==> src/rtl/sum_every_n_pkg.sv <==
// sum_every_n_pkg: shared types and arithmetic helpers for the group-sum accumulator
package sum_every_n_pkg;

    typedef enum logic {S_IDLE, S_ACC} state_t;

    localparam int XW = 64;

    // Zero- or sign-extend the low iw bits of x to the full helper width
    function automatic logic [XW-1:0] ext_sample(input logic [XW-1:0] x, input int iw, input logic sgn);
        logic [XW-1:0] m;
        m = {XW{1'b1}} << iw;
        return (sgn && x[iw-1]) ? (x | m) : (x & ~m);
    endfunction

    // Clamp a requested group length into 1..n_max
    function automatic int n_eff(input int cfg, input int n_max);
        return (cfg == 0) ? 1 : (cfg > n_max) ? n_max : cfg;
    endfunction

endpackage

==> src/rtl/sen_out_reg.sv <==
// sen_out_reg: single-entry valid/ready holding register for the emitted sum
module sen_out_reg #(
    parameter int OW = 11,
    parameter int CW = 4
) (
    input  logic          clk,
    input  logic          rst,
    input  logic          i_load,
    input  logic [OW-1:0] i_sum,
    input  logic [CW-1:0] i_cnt,
    input  logic          i_take,
    output logic          o_dval,
    output logic [OW-1:0] o,
    output logic [CW-1:0] o_cnt,
    output logic          o_free
);

    assign o_free = ~o_dval | i_take;

    // Load a new sum when emitted, otherwise drop valid once the consumer takes it
    always_ff @(posedge clk or negedge rst) begin
        if (!rst) begin
            o_dval <= 1'b0;
            o      <= '0;
            o_cnt  <= '0;
        end else if (i_load) begin
            o_dval <= 1'b1;
            o      <= i_sum;
            o_cnt  <= i_cnt;
        end else if (i_take) begin
            o_dval <= 1'b0;
        end
    end

endmodule

==> src/rtl/sum_every_n.sv <==
// sum_every_n: sums each group of cfg_n accepted samples with flush and valid/ready on both sides
module sum_every_n
    import sum_every_n_pkg::*;
#(
    parameter int IW     = 8,
    parameter int N_MAX  = 8,
    parameter int SIGNED = 0,
    localparam int CW    = $clog2(N_MAX + 1),
    localparam int OW    = IW + $clog2(N_MAX)
) (
    input  logic          clk,
    input  logic          rst,
    input  logic [CW-1:0] cfg_n,
    input  logic          i_flush,
    input  logic          i_dval,
    output logic          i_rdy,
    input  logic [IW-1:0] i,
    output logic          o_dval,
    input  logic          o_rdy,
    output logic [OW-1:0] o,
    output logic [CW-1:0] o_cnt
);

    state_t        r_state;
    logic [OW-1:0] r_acc;
    logic [CW-1:0] r_cnt;
    logic [CW-1:0] r_n;
    logic [OW-1:0] w_ext;
    logic [OW-1:0] w_sum;
    logic [CW-1:0] w_cnt;
    logic [CW-1:0] w_n_eff;
    logic          w_acc;
    logic          w_flush;
    logic          w_free;
    logic          w_close;

    assign i_rdy   = rst & w_free;
    assign w_acc   = i_dval & i_rdy;
    assign w_flush = i_flush & i_rdy;
    assign w_ext   = OW'(ext_sample(XW'(i), IW, SIGNED != 0));
    assign w_n_eff = CW'(n_eff(int'(cfg_n), N_MAX));

    // Running sum and count including this cycle's sample; the group closes on reaching its length or on flush
    always_comb begin
        w_sum   = (r_state == S_ACC ? r_acc : '0) + (w_acc ? w_ext : '0);
        w_cnt   = (r_state == S_ACC ? r_cnt : '0) + CW'(w_acc);
        w_close = w_acc ? (w_flush || w_cnt == (r_state == S_ACC ? r_n : w_n_eff))
                        : (w_flush && r_state == S_ACC);
    end

    // Group FSM: latch the length on the first sample, accumulate, and return to idle on close
    always_ff @(posedge clk or negedge rst) begin
        if (!rst) begin
            r_state <= S_IDLE;
            r_acc   <= '0;
            r_cnt   <= '0;
            r_n     <= '0;
        end else begin
            if (w_acc && r_state == S_IDLE)
                r_n <= w_n_eff;
            if (w_close) begin
                r_state <= S_IDLE;
                r_acc   <= '0;
                r_cnt   <= '0;
            end else if (w_acc) begin
                r_state <= S_ACC;
                r_acc   <= w_sum;
                r_cnt   <= w_cnt;
            end
        end
    end

    sen_out_reg #(.OW(OW), .CW(CW)) u_out (
        .clk    (clk),
        .rst    (rst),
        .i_load (w_close),
        .i_sum  (w_sum),
        .i_cnt  (w_cnt),
        .i_take (o_rdy),
        .o_dval (o_dval),
        .o      (o),
        .o_cnt  (o_cnt),
        .o_free (w_free)
    );

endmodule

==> config.mk <==
export PLATFORM = ihp-sg13g2
export DESIGN_NAME = sum_every_n
export DESIGN_NICKNAME = d
export VERILOG_FILES = /design/src/rtl/sum_every_n_pkg.sv /design/src/rtl/sen_out_reg.sv /design/src/rtl/sum_every_n.sv
export SDC_FILE = /design/constraint.sdc
export NUM_CORES = 1
export LEC_CHECK = 0
export BUFFER_PORTS_ARGS = -buffer_cell sg13g2_buf_2
export CORE_ASPECT_RATIO = 1.75
export CORE_UTILIZATION = 43
export DETAILED_ROUTE_END_ITERATION = 12
export GPL_TIMING_DRIVEN = 0
export PLACE_DENSITY_LB_ADDON = 0.2
export SYNTH_ARGS = -nofsm -noshare
export SYNTH_HDL_FRONTEND = slang
export SYNTH_HIERARCHICAL = 1
export SYNTH_SLANG_ARGS = --single-unit
==> constraint.sdc <==
create_clock -name clk -period 4.2 [get_ports clk]
set_input_delay 0.21 -clock clk [delete_from_list [all_inputs] [get_ports clk]]
set_output_delay 0.21 -clock clk [all_outputs]
set_load 0.02 [all_outputs]
[Word level (Yosys, flattened, before mapping)]
Index checks and enable logic that the tools add are counted.
Word-level totals
  output and inout bits: 17
  logic and storage cells: 38
  bits of input ports: 17
  register bits after elaboration: 36
Cells by class
  bitwise logic cells: 6
  reduce and logical (&&, ||, !) cells: 6
  equal/unequal tests: 1
  muxes and demuxes: 15
  $add $sub $neg: 2
  $lt $le $gt $ge: 1
Operators with widths (count)
  two-way mux 11 bit: 3
  two-way mux 4 bit: 6
  adder 11 x 8 -> 11 bit: 1
  two-way mux 8 bit: 1
  two-way mux 1 bit: 5
  adder 4 x 1 -> 4 bit: 1
  equality test 4 bit: 1
  greater-than comparator 4 bit (second input constant): 1
  zero test 4 bit: 1
  nonzero test 2 bit: 2
  AND 1 bit: 3
  logical AND 1 bit: 2
  NOT 1 bit: 2
  logical OR 1 bit: 1
  bitwise OR 1 bit: 1

[Depth between registers and ports, before layout]
Gate-level depths: netlist (run 1).
  depth in word-level cells: 9
  mapped depth: 13
  depth with buffers taken out: 9

[By module]
The synthesis (run 1) kept the hierarchy.
By module, submodules not included
  sum_every_n: area each 3552.3 um2, instances 1, sequential area each 979.8 um2, cells each 275
  sen_out_reg: area each 1175.7 um2, instances 1, sequential area each 783.8 um2, cells each 35

[Least setup slack after synthesis (run 1)]
Ideal clock, no wire load.
  path type: input -> register
  start: input port o_rdy
  end: register u_out.o[0]
  path slack: 2.484 ns
  path buffers: 5
  required time: 4.078 ns
  setup time: 0.122 ns
  stages on the path: 13
  arrival: 1.594 ns
  cell sequence: nand2b_1 -> and3_1 -> buf_8 -> nand4_1 -> xor2_1 -> xor2_1 -> o21ai_1 -> a22oi_1 -> buf_8 -> buf_4 -> buf_16 -> buf_16 -> mux2_1
On the way
  longest elaborated chain between the ends: 7
  elaborated cells on any way between the ends: 11
  classes of those cells: add/sub (2); eq/ne (1); mux (2); bitwise (4); reduce/logical (2)
RTL lines
  start, declared: line sum_every_n.sv:19  | input logic o_rdy,
  bitwise OR 1 bit *: line sen_out_reg.sv:18  | assign o_free = ~o_dval | i_take;
  AND 1 bit *: line sum_every_n.sv:37  | assign i_rdy = rst & w_free;
  AND 1 bit: line sum_every_n.sv:38  | assign w_acc = i_dval & i_rdy;
  adder 4 x 1 -> 4 bit: line sum_every_n.sv:46  | w_cnt = (r_state == S_ACC ? r_cnt : '0) + CW'(w_acc);
  equality test 4 bit: line sum_every_n.sv:47  | w_close = w_acc ? (w_flush || w_cnt == (r_state == S_ACC ? r_n : w_n_eff))
  logical OR 1 bit: line sum_every_n.sv:47
  two-way mux 1 bit *: line sum_every_n.sv:47
  net w_close: line sum_every_n.sv:35  | logic w_close;
  end signal, assigned: line sen_out_reg.sv:28  | o <= i_sum;
  end, declared: line sen_out_reg.sv:13  | output logic [OW-1:0] o,
Mark *: on every way through the listed nets, which the timed path passes. The rest lies on a longest branch.
A chain may end at the register's enable or synchronous reset.

[Final worst setup path (run 1)]
  start: input port rst
  end: register u_out.o[5]
On the way
  longest elaborated chain between the ends: 6
  elaborated cells on any way between the ends: 10
  classes of those cells: add/sub (2); eq/ne (1); mux (2); bitwise (3); reduce/logical (2)
RTL lines
  start, declared: line sum_every_n.sv:12  | input logic rst,
  AND 1 bit *: line sum_every_n.sv:37
  AND 1 bit: line sum_every_n.sv:38
  adder 4 x 1 -> 4 bit: line sum_every_n.sv:46
  equality test 4 bit: line sum_every_n.sv:47
  logical OR 1 bit: line sum_every_n.sv:47
  two-way mux 1 bit *: line sum_every_n.sv:47
  net w_close: line sum_every_n.sv:35
Marked as above.

==> run summary, run 1 <==
Comb pwr share: 0.350
# diodes: 0
Worst slew margin: 0.8321
Worst hold path type: in -> reg
Vias per std cell: 6.520
Crit-path max FO: 8
Total wire length: 10700 um
Final Critical Period: 2414 ps
Number of cells on the worst reg-to-reg path: 14
Setup WS pre-CTS: 1473 ps
Post-layout total power: 0.001271 W
NetSw: 0.0003750 W
Critical setup path kind: in -> reg
Share of layout cells above drive strength 1: 0.1680
Total number of vias: 2484
I/O pin cnt: 34
Die Y-Extent: 173.7 um
Setup TNS: 0 ps
Cell Area, Synth: 4728 um^2
Synth cell types: 31
Aggregate global-route resource usage: 0.07865
WL/cell: 28.08 um
Sw Ratio: 0.2951
Internal Power: 0.0008955 W
Post-layout util: 0.5005
Clk_skew: 13.03 ps
Fillers: 666
Power per cell area: 237.0 nW/um^2
Fin worst setup slack: 1786 ps
Row Count: 36
Leading cell type in the layout, fill and taps excluded: buf_1
Most frequent cells in the layout: buf_1 (38), dfrbpq_1 (36), buf_2 (34), o21ai_1 (29), nand2_1 (29)
Fin crit share: 0.5748
Outcome: finished clean
Highest-delay cell along the critical path: buf_1
Sequential fraction of the synthesis area: 0.3730
Critical Path RT: 4320 ps
Final Hold Viols: 0
Sequential Power Share: 0.516
CTS clk-pin slew, worst paths: 40 ps
WL Metal3: 3960 um
Total congestion overflow: 0
Max Clock Freq: 414.2 MHz
Area delta synth->final: 13.39%
Yosys reg bits: 36
TritonCTS clock tree: done
Max-fanout violation count: 0
Root Driver: buf_4
IO buf count: 33
Die width: 114.3 um
Syn Inst Count: 310
Post-detail-place hpwl: 8281 um
Critical path's most frequent cell: buf_1
Final antenna-violating net count: 0
DR WL Metal4: 777 um
Worst-Margin Slew: 420.9 ps
Worst path arrival time: 2530 ps
Setup Viol. Count Final: 0
Pin count of the biggest net entering global routing: 9
Vias in the first global route: 2405
GP Congestion: 0.4669
Top layer reached by signal wires: Metal4
Clk Latency, worst-skew pair: 240 ps
Worst path max stage delay: 250 ps
WHS Path Cells: 2
Cells along the critical path: buf_2 -> buf_1 -> buf_1 -> and3_1 -> buf_8 -> nand4_1 -> xor2_1 -> xor2_1 -> o21ai_1 -> a22oi_1 -> buf_8 -> buf_4 -> buf_16 -> buf_16 -> buf_1 -> mux2_1
Drt pass-1 iters: 4
Slew Limit Fails: 0
Syn avg cell area: 15.25 um^2
First-pass GRT wire length: 16770 um
Die Footprint: 19850 um^2
Initial core utilization: 0.4414
# Taps: 0
Yosys warnings: 4
Inserted Clock Buffers: 9
Power share of the clock group: 0.134
Layout Nets: 396
H-tree Lvls: 3
Initial antenna violation count: 0
DRT iter0 DRCs: 246
Clk sinks: 36
Synthesized Nets: 327
Setup crit end kind: flop
Drt drc: 0
RSZ-0062 raised after global routing: false
Clk buf depth: 2
Setup crit start kind: input pin
Lkg Pwr: 355.5 nW
Post-CTS Setup Inserts: 0
Number of max-cap violations: 0
Hold_buf cts: 0
Routed Metal2 length: 5963 um
Post-CTS resize count: 0
Peak supply drop: 3.444 mV
Area of the core: 10710 um^2
[power groups by stage]
stage / combinational, W / sequential [W] / clock (W)
global placement: 0.000417 / 0.000660 / 0
global route: 0.000489 / 0.000665 / 0.000191
floorplan: 0.000283 / 0.000676 / 0
CTS: 0.000446 / 0.000657 / 0.000177
finish: 0.000445 / 0.000656 / 0.000170
detailed placement: 0.000443 / 0.000663 / 0
[Yosys cell counts]
| cell type | count | area share |
|---|---|---|
| a21o_1 | 8 | 0.021 |
| a21oi_1 | 26 | 0.050 |
| a21oi_2 | 6 | 0.018 |
| a221oi_1 | 8 | 0.025 |
| a22oi_1 | 7 | 0.016 |
| and2_1 | 8 | 0.015 |
| and3_1 | 4 | 0.011 |
| and4_2 | 1 | 0.0035 |
| buf_1 | 13 | 0.020 |
| buf_16 | 2 | 0.019 |
| buf_2 | 1 | 0.0019 |
| buf_4 | 2 | 0.0061 |
| buf_8 | 3 | 0.015 |
| dfrbpq_1 | 36 | 0.37 |
| inv_1 | 11 | 0.013 |
| mux2_1 | 19 | 0.073 |
| mux2_2 | 7 | 0.030 |
| nand2_1 | 29 | 0.045 |
| nand2b_1 | 13 | 0.025 |
| nand3_1 | 9 | 0.017 |
| nand3b_1 | 4 | 0.011 |
| nand4_1 | 5 | 0.012 |
| nor2_1 | 23 | 0.035 |
| nor2b_1 | 5 | 0.0096 |
| nor3_1 | 7 | 0.013 |
| nor4_1 | 1 | 0.0023 |
| o21ai_1 | 29 | 0.056 |
| or2_1 | 5 | 0.0096 |
| or3_1 | 1 | 0.0027 |
| xnor2_1 | 9 | 0.028 |
| xor2_1 | 8 | 0.025 |
[cell families after synthesis]
logic type / synth area share
AOI/OAI and AO/OA: 0.1861
and+or+nand+nor: 0.2114
DFF: 0.3730
muxes: 0.1025
xor gates and xnor gates: 0.05219
buffers and inverters: 0.07483
[metal layers]
| layer | global-route usage | up-vias |
|---|---|---|
| Metal2 | 0.2226 | 1125 |
| Metal4 | 0.001593 | 0 |
| Metal5 | 0 | - |
| Metal3 | 0.1015 | 98 |
| Metal1 | - | 1261 |
[metrics by stage]
| stage | cell area, um^2 | hold slack [ps] | instances |
|---|---|---|---|
| 6_report | 5362 | 198.7 | 381 |
| 5_1_grt | 5362 | 177.7 | 381 |
| 4_1_cts | 5362 | 179.6 | 381 |
| 2_1_floorplan | 4728 | 283.1 | 310 |
| 3_3_place_gp | 5028 | 296.3 | 343 |
| 3_5_place_dp | 5209 | 306.4 | 368 |
[final timing paths]
kind / from / to / slack [ps]
setup / recovery: rst / u_out/o[5] / 1790
hold / removal: cfg_n[3] / r_n[3] / 200
setup reg to reg: u_out/o_dval / u_out/o[5] / 1960
hold reg to reg: u_out/o[2] / u_out/o[2] / 320
max in group asynchronous: rst / r_acc[5] / 3540
min in group asynchronous: rst / r_acc[1] / 340
[cell type report]
type,instances,area (um^2),share of cell area
inverters,11,59.88,0.01117
plain buffers,21,293.9,0.05482
clock inverters,4,21.77,0.004061
clock buffers,9,130.6,0.02437
flip-flops and latches,36,1764,0.3289
multi-input cells,242,2611,0.4870
repair buffers,58,480.8,0.08968
[sequential cells by signal, indices dropped and copies added (netlist names)]
name / cells
u_out/o_cnt: 4
r_state: 1
r_cnt: 4
u_out/o_dval: 1
r_acc: 11
u_out/o: 11
r_n: 4
[critical path: cells and delay by family]
family          cells  cell delay, ps
mux                 1             220
compound gates      2             190
simple gates        2             340
xor+xnor            2             360
buf+inv             9            1190
Note: power is estimated with default switching activity, not from simulation.
==> run 2: changes to the inputs <==
Clock period 4.2 ns to 2.1 ns, I/O delays scaled along.
==> run summary, run 2 (synthesized netlist as in run 1, its figures left out) <==
Clk sinks: 36 (unchanged)
Area delta synth->final: 14.74%
TritonCTS clock tree: done
Max Clock Freq: 516.4 MHz
IO buf count: 33 (unchanged)
Number of cells on the worst reg-to-reg path: 14 (unchanged)
Drt drc: 0 (unchanged)
Inserted Clock Buffers: 9 (unchanged)
H-tree Lvls: 3 (unchanged)
Final antenna-violating net count: 0 (unchanged)
Total wire length: 10810 um (+1.1%)
Placed Area: 5209 um^2 (unchanged)
Share of layout cells above drive strength 1: 0.1762 (+0.008187)
Pin count of the biggest net entering global routing: 9 (unchanged)
Worst hold path type: in -> reg
Outcome: finished clean
Largest regs: r_acc x11, u_out/o x11
Die Y-Extent: 173.7 um (unchanged)
First-pass GRT wire length: 16890 um (+0.73%)
Initial core utilization: 0.4414 (unchanged)
Worst slew margin: 0.8172 (-0.01492)
NetSw: 0.0007551 W (+100%)
Total congestion overflow: 0 (unchanged)
Clk buf depth: 2 (unchanged)
Lkg Pwr: 352.3 nW (-0.90%)
Max-fanout violation count: 0 (unchanged)
WHS Path Cells: 2 (unchanged)
Layout Nets: 401 (+1.3%)
Power share of the clock group: 0.134 (about the same)
Final Critical Period: 1937 ps
WHS: 93.29 ps (-105.4 ps)
Fin crit share: 0.9222
Critical Path RT: 2220 ps (-2100 ps)
Clk Latency, worst-skew pair: 240 ps (about the same)
Die width: 114.3 um (unchanged)
Worst path arrival time: 2050 ps (-480 ps)
Drt pass-1 iters: 4 (unchanged)
Vias in the first global route: 2406 (+0.042%)
Sw Ratio: 0.2955 (+0.0004280)
Comb pwr share: 0.353 (+0.003)
GP Congestion: 0.4669 (unchanged)
Leading cell type in the layout, fill and taps excluded: buf_1
WL/cell: 28.01 um (-0.25%)
Total number of vias: 2521 (+1.5%)
Setup crit start kind: flop
Post-detail-place hpwl: 8281 um (unchanged)
Root Driver: buf_4
Aggregate global-route resource usage: 0.07937 (+0.0007196)
DRT iter0 DRCs: 236 (-4.1%)
Most frequent cells in the layout: buf_1 (39), buf_2 (36), dfrbpq_1 (36), o21ai_1 (29), nand2_1 (29)
# diodes: 0 (unchanged)
Row Count: 36 (unchanged)
# Taps: 0 (unchanged)
Peak supply drop: 6.893 mV (+100%)
Clk_skew: 13.46 ps (+0.4290 ps)
Hold_buf cts: 0 (unchanged)
Slew Limit Fails: 0 (unchanged)
Final Hold Viols: 0 (unchanged)
Sequential Power Share: 0.514 (-0.002)
Number of max-cap violations: 0 (unchanged)
Crit-path max FO: 8 (unchanged)
Die Footprint: 19850 um^2 (unchanged)
CTS clk-pin slew, worst paths: 40 ps (about the same)
Setup Viol. Count Final: 0 (unchanged)
Initial antenna violation count: 0 (unchanged)
Critical setup path kind: reg -> reg
Vias per std cell: 6.531 (+0.17%)
Setup crit end kind: flop
Cell area after layout: 5425 um^2 (+1.2%)
Power per cell area: 471.0 nW/um^2 (+99%)
I/O pin cnt: 34 (unchanged)
Internal Power: 0.001800 W (+100%)
Worst-Margin Slew: 458.3 ps (+37.40 ps)
Area of the core: 10710 um^2 (unchanged)
run 2: path summary, 6_finish.rpt:
check / slack [ps] / end / from
max: 160 / u_out/o[5] / u_out/o_dval
min reg2reg: 320 / r_cnt[3] / r_cnt[3]
max in group asynchronous: 1450 / r_acc[0] / rst
min in group asynchronous: 120 / u_out/o[7] / rst
max reg2reg: 160 / u_out/o[5] / u_out/o_dval
min: 90 / r_n[3] / cfg_n[3]
run 2: metrics by stage:
step	utilization	cells	TNS, ps	power [W]	setup WS (ps)
global placement	0.4693	343	-4101	0.002155	-291.5
detailed placement	0.4863	368	-6191	0.002212	-521.6
finish	0.5064	386	0	0.002555	163.5
global route	0.5064	386	-7.672	0.002704	-7.672
floorplan	-	310	0	0.001920	384.8
CTS	0.5039	384	0	0.002565	2.900
run 2: repair_timing:
action | CTS | global route
endpoints found under the setup margin | 8 | 9
setup buffers | 3 | 3
pin swaps | 1 | 3
gates cloned | 0 | 0
resized for setup | 4 | 3
run 2: layout make-up:
class | instances | area [um^2]
timing repair buffer | 63 | 544.3
multi-input combinational | 242 | 2611
buffer | 21 | 293.9
clock inverter | 4 | 21.77
fill | 666 | 5287
inverter | 11 | 59.88
sequential | 36 | 1764
clock buffer | 9 | 130.6
run 2: worst max-delay path, cell delays in order, from the launching register on:
cell and delay (ps):
dfrbpq_1 180, nand2b_1 60, and3_1 150, buf_8 90, nand4_1 170, xor2_1 210, xor2_1 160, o21ai_1 70
a22oi_1 130, buf_8 110, buf_4 100, buf_16 80, buf_16 70, buf_8 80, mux2_1 160
run 2: layer usage:
layer | track usage | wire [um]
Metal3 | 0.1011 | 3952
Metal5 | 0 | 0
Metal2 | 0.2262 | 5948
Metal4 | 0.001593 | 912
run 2: power by group through the flow:
stage | sequential, W | combinational, W | clock [W]
2_1_floorplan | 0.00135 | 0.000567 | 0
3_3_place_gp | 0.00132 | 0.000835 | 0
3_5_place_dp | 0.00133 | 0.000886 | 0
4_1_cts | 0.00131 | 0.000897 | 0.000354
5_1_grt | 0.00133 | 0.000990 | 0.000383
6_report | 0.00131 | 0.000901 | 0.000341
==> run 3: changes to the inputs <==
Settings changed: GPL_TIMING_DRIVEN 0 to unset.
==> run summary, run 3 (synthesized netlist as in run 1, its figures left out) <==
Max-fanout violation count: 0 (unchanged)
Drt pass-1 iters: 4 (unchanged)
Area delta synth->final: 8.327%
Drt drc: 0 (unchanged)
Setup crit start kind: flop
Initial antenna violation count: 0 (unchanged)
Row Count: 36 (unchanged)
Critical Path RT: 2220 ps (about the same)
Power per cell area: 479.1 nW/um^2 (+1.7%)
Share of layout cells above drive strength 1: 0.1580 (-0.01813)
Final antenna-violating net count: 0 (unchanged)
DRT iter0 DRCs: 99 (-58%)
WHS: 107.3 ps (+13.96 ps)
Layout Nets: 382 (-4.7%)
IO buf count: 33 (unchanged)
WL/cell: 25.46 um (-9.1%)
Initial core utilization: 0.4414 (unchanged)
I/O pin cnt: 34 (unchanged)
Non-filler instance count after layout: 367 (-4.9%)
Total number of vias: 2321 (-7.9%)
Critical setup path kind: reg -> reg
Clk Latency, worst-skew pair: 240 ps (about the same)
Peak supply drop: 2.907 mV (-58%)
Most frequent cells in the layout: dfrbpq_1 (36), buf_2 (35), buf_1 (30), o21ai_1 (29), nand2_1 (29)
Fillers: 667 (+0.15%)
Aggregate global-route resource usage: 0.06888 (-0.01049)
Post-detail-place hpwl: 7212 um (-13%)
Clk_skew: 11.98 ps (-1.474 ps)
Leading cell type in the layout, fill and taps excluded: dfrbpq_1
Hold_buf cts: 0 (unchanged)
Inserted Clock Buffers: 9 (unchanged)
Final Hold Viols: 0 (unchanged)
Die Y-Extent: 173.7 um (unchanged)
Post-CTS resize count: 0 (-4)
Lkg Pwr: 366.7 nW (+4.1%)
Die width: 114.3 um (unchanged)
WL Metal3: 3595 um (-9.0%)
Vias per std cell: 6.324 (-3.2%)
DR WL Metal4: 179 um (-80%)
H-tree Lvls: 3 (unchanged)
Total congestion overflow: 0 (unchanged)
Post-CTS Setup Inserts: 0 (-3)
CTS clk-pin slew, worst paths: 40 ps (about the same)
Area of the core: 10710 um^2 (unchanged)
RSZ-0062 raised after global routing: false
Setup TNS: 0 ps (unchanged)
Worst slew margin: 0.8169 (about the same)
Pin count of the biggest net entering global routing: 9 (unchanged)
Vias in the first global route: 2344 (-2.6%)
# diodes: 0 (unchanged)
Grt Metal3 use: 0.09460 (-0.006518)
Crit-path max FO: 8 (unchanged)
Max Clock Freq: 543.4 MHz (+5.2%)
Worst hold path type: in -> reg
Worst path arrival time: 1960 ps (-90 ps)
Root Driver: buf_4
# placed instances: 354 (-3.8%)
Setup Viol. Count Final: 0 (unchanged)
GP Congestion: 0.4654 (-0.32%)
Outcome: finished clean
Die Footprint: 19850 um^2 (unchanged)
Setup crit end kind: flop
Largest regs: r_acc x11, u_out/o x11
Number of max-cap violations: 0 (unchanged)
Clk sinks: 36 (unchanged)
Fin crit share: 0.8764 (-0.04580)
Worst-Margin Slew: 459.2 ps (+0.9012 ps)
Total wire length: 9343 um (-14%)
Final Critical Period: 1840 ps (-96.18 ps)
First-pass GRT wire length: 15130 um (-10%)
# Taps: 0 (unchanged)
Routed Metal2 length: 5552 um (-6.7%)
Routing usage on Metal2: 0.1887 (-0.03755)
Gr busiest metal: Metal2
Metal4 usage: 0.0006827 (-0.0009103)
Slew Limit Fails: 0 (unchanged)
Clk buf depth: 2 (unchanged)
TritonCTS clock tree: done
-- run 3: cell types whose count changed in the layout (fill, tap and decap cells not counted) --
cell	previous run	this run
buf_1	39	30
buf_4	12	9
buf_8	4	0
buf_16	2	0
buf_2	36	35
-- run 3: area by class of cell --
class                      instances  area (um^2)  share of cell area
clock inverter                     4        21.77            0.004251
inverter                          11        59.88             0.01169
timing repair buffer              65        535.2              0.1045
clock buffer                       9        130.6             0.02550
multi-input combinational        242         2611              0.5097
sequential                        36         1764              0.3443
-- run 3: through the flow --
stage	utilization	setup slack (ps)	power [W]	cell area [um^2]
6_report	0.4782	259.7	0.002454	5122
5_1_grt	0.4782	116.4	0.002609	5122
4_1_cts	0.4782	279.2	0.002474	5122
3_5_place_dp	0.4639	270.2	0.002136	4970
3_3_place_gp	0.4639	352.5	0.002129	4970
2_1_floorplan	-	384.8	0.001920	4728
-- run 3: layer usage --
metal / vias to the layer above / share of wire
Metal1: 1223 / -
Metal3: 44 / 0.38
Metal4: 3 / 0.019
Metal2: 1051 / 0.59
Metal5: - / 0.0017
-- run 3: path summary, 6_finish.rpt --
check	startpoint	end	slack (ps)	cells after the start
worst max-delay path	u_out/o_dval	u_out/o[9]	260	10
min in group asynchronous	rst	r_acc[4]	120	1
max in group asynchronous	rst	r_acc[8]	1150	4
worst max register to register	u_out/o_dval	u_out/o[9]	260	10
worst min register to register	u_out/o[0]	u_out/o[0]	320	1
worst min-delay path	cfg_n[3]	r_n[3]	110	2
-- run 3: where the power goes --
part	internal, W	switching [W]
Clock	0.000163	0.000174
Sequential	0.00121	0.000116
Combinational	0.000366	0.000421
-- run 3: worst max-delay path: stages, from the launching register on --
cell and delay, ps:
dfrbpq_1 180, nand2b_1 120, and3_1 240, nand4_1 160, xor2_1 140, xor2_1 130, o21ai_1 70, a22oi_1 210
buf_2 200, buf_1 110, mux2_2 180
